$ cat src/rtl/spawn_arb_pkg.sv
// rtl/spawn_arb_pkg.sv - shared types and constants for the spawn arbiter
//
// Purpose: FSM state encoding, requester count and grant-id width, plus a
// one-hot decode helper used when a granted request is retired.
// Ports: none (package).

package spawn_arb_pkg;

  localparam int N_REQ_DEF = 8;
  localparam int ID_W      = 3;

  typedef enum logic [1:0] {
    IDLE     = 2'd0,
    GRANT    = 2'd1,
    COOLDOWN = 2'd2
  } state_e;

  function automatic logic [N_REQ_DEF-1:0] onehot(input logic [ID_W-1:0] id);
    logic [N_REQ_DEF-1:0] one;
    one = {{(N_REQ_DEF-1){1'b0}}, 1'b1};
    return one << id;
  endfunction

endpackage

$ cat src/rtl/spawn_arbiter_rr_pick.sv
// rtl/spawn_arbiter_rr_pick.sv - combinational round-robin requester picker
//
// Purpose: selects the first set pending bit searching upward from
// (last_id + 1) mod 8, wrapping through 7 to 0.
// Ports:
//   pending [7:0] in  - latched outstanding requests
//   last_id [2:0] in  - most recently granted requester
//   id      [2:0] out - selected requester (valid when found=1)
//   found         out - at least one pending bit is set

module rr_pick
  import spawn_arb_pkg::*;
(
  input  logic [N_REQ_DEF-1:0] pending,
  input  logic [ID_W-1:0]      last_id,
  output logic [ID_W-1:0]      id,
  output logic                 found
);

  logic [ID_W-1:0]      start;
  logic [ID_W-1:0]      enc;
  logic [N_REQ_DEF-1:0] rot;

  always_comb begin
    start = last_id + ID_W'(1);

    // Rotate so the search start lands on bit 0; 3-bit index wraps mod 8.
    rot = '0;
    for (int i = 0; i < N_REQ_DEF; i++) begin
      rot[i] = pending[start + ID_W'(i)];
    end

    // Lowest set bit wins: scan downward so the last hit is the lowest.
    enc = '0;
    for (int i = N_REQ_DEF - 1; i >= 0; i--) begin
      if (rot[i]) begin
        enc = ID_W'(i);
      end
    end

    found = |rot;
    id    = start + enc;
  end

endmodule

$ cat src/rtl/spawn_arbiter.sv
// rtl/spawn_arbiter.sv - round-robin spawn arbiter with optional frame cooldown
//
// Purpose: latches rising edges of debounced button requests, grants one
// requester at a time round-robin to a shared spawn resource, and (when
// SPAWN_ARB_COOLDOWN_EN is defined) waits COOLDOWN_FRAMES frame ticks after
// each accepted grant before issuing the next one.
// Configuration macro: SPAWN_ARB_COOLDOWN_EN (undefined: no cooldown state).
// Ports:
//   clk, rst_n        - clock, asynchronous active-low reset
//   frame_tick        - one-cycle pulse per video frame
//   req [7:0]         - level requests, one bit per requester
//   enable            - gates IDLE->GRANT only
//   grant_ready       - resource accepts the presented grant
//   grant_valid       - grant presented
//   grant_id [2:0]    - granted requester
//   busy              - in GRANT or COOLDOWN
//   pending [7:0]     - latched outstanding requests

module spawn_arbiter
  import spawn_arb_pkg::*;
#(
  parameter int N_REQ           = N_REQ_DEF,
  parameter int COOLDOWN_FRAMES = 3
) (
  input  logic             clk,
  input  logic             rst_n,
  input  logic             frame_tick,
  input  logic [N_REQ-1:0] req,
  input  logic             enable,
  input  logic             grant_ready,
  output logic             grant_valid,
  output logic [ID_W-1:0]  grant_id,
  output logic             busy,
  output logic [N_REQ-1:0] pending
);

  state_e           state_q;
  logic [N_REQ-1:0] req_q;
  logic [N_REQ-1:0] pending_q;
  logic [N_REQ-1:0] pending_d;
  logic [N_REQ-1:0] rise;
  logic [N_REQ-1:0] clear;
  logic             armed_q;
  logic [ID_W-1:0]  grant_id_q;
  logic [ID_W-1:0]  last_id_q;
  logic             grant_valid_q;
  logic             busy_q;
  logic [ID_W-1:0]  pick_id;
  logic             pick_found;
  logic             handshake;

`ifdef SPAWN_ARB_COOLDOWN_EN
  logic [3:0]       cnt_q;
`else
  logic             unused_cfg;
  assign unused_cfg = frame_tick ^ (COOLDOWN_FRAMES != 0);
`endif

  rr_pick u_rr_pick (
    .pending (pending_q),
    .last_id (last_id_q),
    .id      (pick_id),
    .found   (pick_found)
  );

  assign handshake = grant_valid_q & grant_ready;

  always_comb begin
    // armed_q is low for the first edge after reset so that buttons held
    // through reset are only sampled, not reported as fresh presses.
    rise      = req & ~req_q & {N_REQ{armed_q}};
    clear     = handshake ? onehot(grant_id_q) : '0;
    // A new press on the bit being retired survives the clear.
    pending_d = (pending_q & ~clear) | rise;
  end

  always_ff @(posedge clk or negedge rst_n) begin
    if (!rst_n) begin
      state_q       <= IDLE;
      req_q         <= '0;
      armed_q       <= 1'b0;
      pending_q     <= '0;
      grant_id_q    <= '0;
      last_id_q     <= '1;
      grant_valid_q <= 1'b0;
      busy_q        <= 1'b0;
`ifdef SPAWN_ARB_COOLDOWN_EN
      cnt_q         <= '0;
`endif
    end else begin
      req_q     <= req;
      armed_q   <= 1'b1;
      pending_q <= pending_d;

      case (state_q)
        IDLE: begin
          if (enable && pick_found) begin
            state_q       <= GRANT;
            grant_id_q    <= pick_id;
            grant_valid_q <= 1'b1;
            busy_q        <= 1'b1;
          end
        end

        GRANT: begin
          if (grant_ready) begin
            last_id_q     <= grant_id_q;
            grant_valid_q <= 1'b0;
`ifdef SPAWN_ARB_COOLDOWN_EN
            if (COOLDOWN_FRAMES == 0) begin
              state_q <= IDLE;
              busy_q  <= 1'b0;
            end else begin
              state_q <= COOLDOWN;
              cnt_q   <= 4'(COOLDOWN_FRAMES);
            end
`else
            state_q <= IDLE;
            busy_q  <= 1'b0;
`endif
          end
        end

`ifdef SPAWN_ARB_COOLDOWN_EN
        COOLDOWN: begin
          if (frame_tick) begin
            // Leave on the last tick; <= 1 also keeps the counter off zero-wrap.
            if (cnt_q <= 4'd1) begin
              state_q <= IDLE;
              busy_q  <= 1'b0;
              cnt_q   <= '0;
            end else begin
              cnt_q <= cnt_q - 4'd1;
            end
          end
        end
`endif

        default: begin
          state_q       <= IDLE;
          grant_valid_q <= 1'b0;
          busy_q        <= 1'b0;
        end
      endcase
    end
  end

  assign grant_valid = grant_valid_q;
  assign grant_id    = grant_id_q;
  assign busy        = busy_q;
  assign pending     = pending_q;

endmodule

$ cat config.mk
export PLATFORM = ihp-sg13g2
export DESIGN_NAME = spawn_arbiter
export DESIGN_NICKNAME = d
export VERILOG_FILES = /design/src/rtl/spawn_arb_pkg.sv /design/src/rtl/spawn_arbiter_rr_pick.sv /design/src/rtl/spawn_arbiter.sv
export SDC_FILE = /design/constraint.sdc
export NUM_CORES = 1
export LEC_CHECK = 0
export BUFFER_PORTS_ARGS = -buffer_cell sg13g2_buf_2
export CAP_MARGIN = 10
export CORE_MARGIN = 20
export CORE_UTILIZATION = 40
export CTS_BUF_LIST = sg13g2_buf_16
export CTS_CLUSTER_DIAMETER = 30
export DETAILED_ROUTE_END_ITERATION = 16
export SYNTH_ARGS = -nofsm -noshare
export SYNTH_HDL_FRONTEND = slang
export SYNTH_SLANG_ARGS = --single-unit
$ cat constraint.sdc
create_clock -name clk -period 1.8 [get_ports clk]
set_input_delay 0.45 -clock clk [delete_from_list [all_inputs] [get_ports clk]]
set_output_delay 0.45 -clock clk [all_outputs]
set_load 0.01 [all_outputs]
== After elaboration in Yosys (flattened, before gate mapping) ==
Index checks and enable logic that the tools add are counted.
Word-level totals
  bits in registers: 26
  bits of input ports: 13
  output and inout bits: 13
  logic and storage cells: 72
Cells by class
  $add $sub $neg: 9
  magnitude comparators: 8
  equal/unequal tests: 3
  shift operators: 1
  multiplexer cells: 31
  bitwise gates (word level): 7
  reduce and logical (&&, ||, !) cells: 6
Operators with widths (number)
  3-bit by 4-bit < comparator with 1-bit output (second input constant): 8
  8-bit bitwise AND: 3
  1-bit binary-select mux with 3-bit select: 8
  3-bit two-way mux: 8
  8-bit NOT: 2
  3-bit adder (second input constant): 4
  1-bit two-way mux: 10
  8-bit two-way mux: 1
  8-bit OR: 1
  8-bit OR reduction: 1
  1-bit by 3-bit << shifter with 8-bit output (first input constant): 1
  3-bit by 1-bit adder with 3-bit output (second input constant): 2
  3-bit by 2-bit adder with 3-bit output (second input constant): 2
  2-bit AND reduction: 3
  2-bit two-way mux: 2
  2-bit != test (second input constant): 2
  2-bit one-hot mux with 2 select lines: 1
  3-bit adder: 1
  2-bit by 1-bit == test with 1-bit output (second input constant): 1
  2-bit zero test: 1
  1-bit one-hot mux with 2 select lines: 1
  1-bit bitwise AND: 1
  1-bit logical AND: 1

== Logic depth before layout (Yosys ltp) ==
  depth after elaboration: 13
  gate-level depth with buffers: 10
  mapped depth without buffers: 8

== Modules after synthesis ==
A second synthesis with hierarchy kept.
Unflattened totals
  cell total of the unflattened synthesis: 139
  area, all modules: 2719.8 µm²
By module, submodules not included
  spawn_arbiter: instances 1, cells an instance 72, area each 1605.7 µm², seq. area each 1175.7 µm²
  rr_pick: instances 1, cells an instance 67, area each 1114.0 µm², seq. area each 0.0 µm²

== Worst setup path before layout ==
OpenSTA, ideal clock, no wires.
  path kind: register to register
  start: register last_id_q[0]
  end: register grant_id_q[1] (netlist: grant_id[1])
  library setup time: 0.122 ns
  arrival time: 1.355 ns
  required time: 1.678 ns
  path slack: 0.323 ns
  stages on the path, launching flop included: 10
  path buffers: 1
  period minus slack after synthesis: 1.477 ns
  cells stage by stage: dfrbpq_1 > buf_16 > mux2_1 > mux4_1 > a221oi_1 > o21ai_1 > a221oi_1 > o21ai_1 > xnor2_1 > mux2_1
On the way
  cells in the longest elaborated chain, start to end: 13
  elaborated cells on any way between the ends: 36
  classes of those cells: add/sub: 9; mux: 24; reduce/logical: 3
Ends and longest elaborated chain
  start: declaration: RTL line spawn_arbiter.sv:45  | logic [ID_W-1:0] last_id_q;
  start signal: assignment: RTL line spawn_arbiter.sv:107  | last_id_q <= grant_id_q;
  3-bit by 1-bit adder with 3-bit output (*): RTL line spawn_arbiter_rr_pick.sv:25  | start = last_id + ID_W'(1);
  3-bit adder: RTL line spawn_arbiter_rr_pick.sv:30  | rot[i] = pending[start + ID_W'(i)];
  1-bit binary-select mux with 3-bit select: RTL line spawn_arbiter_rr_pick.sv:30
  1-bit two-way mux (not written as such): RTL line spawn_arbiter_rr_pick.sv:30
  3-bit two-way mux (8 in series): RTL line spawn_arbiter_rr_pick.sv:36  | if (rot[i]) begin
  3-bit adder: RTL line spawn_arbiter_rr_pick.sv:42  | id = start + enc;
  end signal: assignment: RTL line spawn_arbiter.sv:99  | grant_id_q <= pick_id;
  end: declaration: RTL line spawn_arbiter.sv:44  | logic [ID_W-1:0] grant_id_q;
Every way passes the cells marked *; elsewhere a longest branch is shown, timed or not. The select of a mux whose other input is x is not followed.
A chain may end at the register's enable or synchronous reset.

== Final worst setup path ==
Ends and elaborated chain as after synthesis.

==> results.md <==
Global routing:
- The number of global-route vias before repair was 1,322.
- The global-route Metal3 utilization is 0.0681.
- After global routing, the most crowded layer is Metal2.
- Summed over all layers, the global routing overflow is 0.
- Across every metal layer, demand over resource in global routing totals 0.0494.
- Entering global routing, the biggest net connects 9 pins.
- The Metal4 global-route usage is 0.
- In the global route stage, Metal2 resource usage came out at 0.139.
- The number of antenna violations at the first check in global routing was 0.
- The first global-routing pass estimated 8690 µm of wire.

Worst setup path:
- The endpoint identified for the worst register-to-register timing path is grant_id[1].
- Grouping stages by cell kind, the critical path spends the most delay in compound AO/OA/AOI/OAI gates.
- On the worst path, the slowest cell contributes a delay of 230 ps.
- The worst setup path is captured at a register.
- The critical path is of the reg -> reg type.
- The library cell contributing the largest single delay on the critical path is sg13g2_dfrbpq_2.
- The type of element launching the critical path is a register.
- The arrival time at the worst endpoint is 1750 ps.
- The required arrival time at the worst endpoint is 1810 ps.
- Traced cell by cell, the critical path runs through buf_2, mux2_1, mux4_1, a221oi_1, o21ai_1, a221oi_1, o21ai_1, xnor2_1, mux2_1.
- The maximum fanout along the worst path is 7.
- Together, buffers and inverters on the worst path number 1.
- The startpoint of the worst register-to-register path is last_id_q[0].
- The worst register-to-register path has a depth of 9.
- The setup slack of the worst register-to-register path is 60 ps.

Logic synthesis:
- The share of the synthesized area in the top cell type is 0.415.
- The number of unique standard cell types used by synthesis is 31.
- By area the synthesized netlist is led by sg13g2_dfrbpq_1 (42%), sg13g2_mux4_1 (12%), sg13g2_o21ai_1 (8.3%), sg13g2_mux2_1 (7.7%), sg13g2_nand2_1 (4.1%).
- The most common flop cell mapped by yosys is sg13g2_dfrbpq_1.
- Synthesis handed over a netlist of 156 instances.
- For this run, the number of Yosys warnings is 1.
- The sequential fraction of the synthesis area is 0.415.
- The most common cell in the synthesized netlist is sg13g2_o21ai_1.
- The commonest cells after synthesis are sg13g2_o21ai_1 (26), sg13g2_dfrbpq_1 (24), sg13g2_nand2_1 (16), sg13g2_mux2_1 (12), sg13g2_inv_1 (11).
- The post-synth net total is 169.
- The top cell type by total area after synthesis is sg13g2_dfrbpq_1.
- The synthesized design contains 24 register bits.
- Each instance of the synthesized netlist takes up on average 18.1 µm².
- The synthesized netlist occupies a cell area of 0.00283 mm².

CTS:
- For this design, the CTS-stage hold fixing added 0 buffers.
- The worst-case clock buffer depth is 2.
- TritonCTS built the clock tree.
- For the worst-skew pair, the clock arrives at the later sink with an insertion delay of 130 ps.
- The number of clock sinks is 24.
- TritonCTS created 5 clock buffers.
- The H-tree generated during clock tree synthesis spans 2 levels.
- The library cell used as clock root buffer is sg13g2_buf_16.
- The clock transition at the register clock pins on the worst setup and hold paths after CTS is 20 ps.

Place:
- The post-detailed-placement cell area is 0.00308 mm².
- The worst setup timing slack at the placement stage is -20.5 ps.
- Once placement completed, the tool counted placed cells totaling 192.
- The count of buffers added on input and output ports is 24.
- After legalization and detailed placement, the total HPWL measured 4320 µm.
- The last weighted congestion value of the routability-driven placer is 0.493.

Finish:
- The count of cells in the finished layout, fillers not included, comes to 197.
- The final layout contains 212 nets.
- The layout overhead on the synthesized area is 17.2%.
- The repair_antennas step left the layout with diodes totalling 0.
- The final design instance area without fill is 0.00332 mm².
- Of the cells placed in the final design, the portion with a size suffix greater than 1 is 0.193.

Route:
- The average wire per cell in the routed design is 27.6 µm.
- The routed via count is 1,313.
- The final antenna-violating net count is 0.
- In the detailed route, the total length drawn on Metal4 is 140 µm.
- After detailed routing, the number of remaining DRC violations is 0.
- The routed length on Metal3 is 2120 µm.
- The pre-antenna-repair detailed-routing pass consisted of 4 iterations.
- Dividing the detail-routed via count by the number of cells gives 6.66.
- The Metal2 wire length is 3170 µm.
- The detailed router finished its first iteration with 43 violations.
- The final routed wirelength across all metal layers is 5430 µm.

Power:
- For this design the ratio of total power to cell area is 862 mW/mm².
- The worst-case vdd ir drop is 5900 µV.
- The total leakage power is 227 nW.

Timing:
- Setup violations remaining at the end of the flow were counted as 0.
- The worst pin sits at a relative slew slack of 0.906.
- The worst clock skew is 1.06 ps.
- The post-route worst hold slack is 256 ps.
- The number of max-fanout violations in the final report is 0.
- At the pin with the least slew margin, the transition time is 236 ps.
- The routed design could run at a clock period as short as 1740 ps.
- Based on the critical path, the design can be clocked at up to 575 MHz.
- The final-report max-slew violation count is 0.
- The total count of hold-check failures in the final report is 0.
- The final critical-path share of the clock period is 0.966.
- The final worst-path setup slack is 61.7 ps.

Floorplan:
- The I/O pin count is 26.
- The placeable core region is 0.00663 mm².
- The tap cell instance count is 0.
- The number of placement rows is 21.
- The die covers 0.0154 mm².
- The width of the die is 124 µm.
- In this run the vertical extent of the chip is 124 µm.
- The initial utilization of the core area, before any placement, comes to 0.427.

Min path:
- In this run the most critical hold path is launched from req_q[5].
- The class of the most critical hold timing path is reg -> reg.
- The hold-critical path endpoint is pending[5].
- Counting instances, the worst hold path has a depth of 1.

Job:
- The tool flagged a number of max-cap violations equal to 0.

Run status:
- The flow ran to the end, and the final reports show no timing, DRC or antenna violations.
==> layout by cell type, fill, tap and decap left out, types with 4 or more instances in the layout <==
cell type	instances
sg13g2_o21ai_1	26
sg13g2_buf_2	26
sg13g2_dfrbpq_1	23
sg13g2_nand2_1	16
sg13g2_buf_1	14
sg13g2_mux2_1	12
sg13g2_inv_1	11
sg13g2_mux4_1	9
sg13g2_nor2_1	6
sg13g2_nor4_1	5
sg13g2_buf_16	5
sg13g2_a221oi_1	4
==> routing by layer <==
layer   vias up  share of wire
Metal1      683              -
Metal2      603           0.58
Metal3       27           0.39
Metal4        0          0.026
Metal5        -              0
==> sequential cells by signal, indices dropped and copies added, names as in the netlist <==
| signal | cells |
|---|---|
| grant_id | 3 |
| busy | 1 |
| last_id_q | 3 |
| req_q | 8 |
| armed_q | 1 |
| pending | 8 |
==> cell families (layout without fill, tap and decap cells) <==
group / after synthesis / count (layout) / share of synthesized area
buf+inv: 17 / 58 / 0.0692
other cells: 1 / 1 / 0.00256
simple gates: 53 / 53 / 0.171
compound gates: 38 / 38 / 0.134
flops: 24 / 24 / 0.415
mux: 21 / 21 / 0.198
xor+xnor: 2 / 2 / 0.0103
==> area by class of cell <==
cell class | instances | area, µm²
clock buffers | 5 | 227
tie cells | 1 | 7.26
inverters | 11 | 59.9
fillers | 387 | 3310
flip-flops and latches | 24 | 1180
multi-input cells | 114 | 1460
repair buffers | 42 | 385
==> stage by stage <==
| stage | util | power [W] | setup TNS (ps) |
|---|---|---|---|
| 2_1_floorplan | - | 0.00199 | 0 |
| 3_3_place_gp | 0.464 | 0.00224 | 0 |
| 3_5_place_dp | 0.464 | 0.00229 | -20.5 |
| 4_1_cts | 0.499 | 0.00285 | 0 |
| 5_1_grt | 0.501 | 0.00300 | -5.66 |
| 6_report | 0.501 | 0.00286 | 0 |
==> worst max-delay path by stage <==
| stage | from | endpoint | slack [ps] | cells past startpoint |
|---|---|---|---|---|
| global route | last_id_q[0] | grant_id[1] | -6 | 10 |
| detailed placement | last_id_q[0] | grant_id[2] | -20 | 9 |
| global placement | last_id_q[0] | grant_id[1] | 90 | 9 |
| floorplan | last_id_q[0] | grant_id[1] | 320 | 9 |
| finish | last_id_q[0] | grant_id[1] | 60 | 9 |
| CTS | last_id_q[0] | grant_id[2] | 20 | 9 |
==> report_power, final <==
group	switching (W)	internal, W
registers	0.000175	0.000911
logic	0.000564	0.000651
clock network	0.000154	0.000404
total	0.000893	0.00197
==> worst register-to-register path: stages (launching register included) <==
cell             delay (ps)
sg13g2_dfrbpq_2         230
sg13g2_buf_2            110
sg13g2_mux2_1           180
sg13g2_mux4_1           230
sg13g2_a221oi_1         160
sg13g2_o21ai_1          180
sg13g2_a221oi_1         160
sg13g2_o21ai_1          110
sg13g2_xnor2_1          120
sg13g2_mux2_1           130
==> what timing repair did <==
| action | CTS | global route |
|---|---|---|
| pin swaps | 0 | 2 |
| endpoints found under the setup margin | 1 | 2 |
| resized for setup | 1 | 3 |
| cloned | 0 | 0 |
| setup buffers | 0 | 0 |
(Power assumes the default switching activity.)
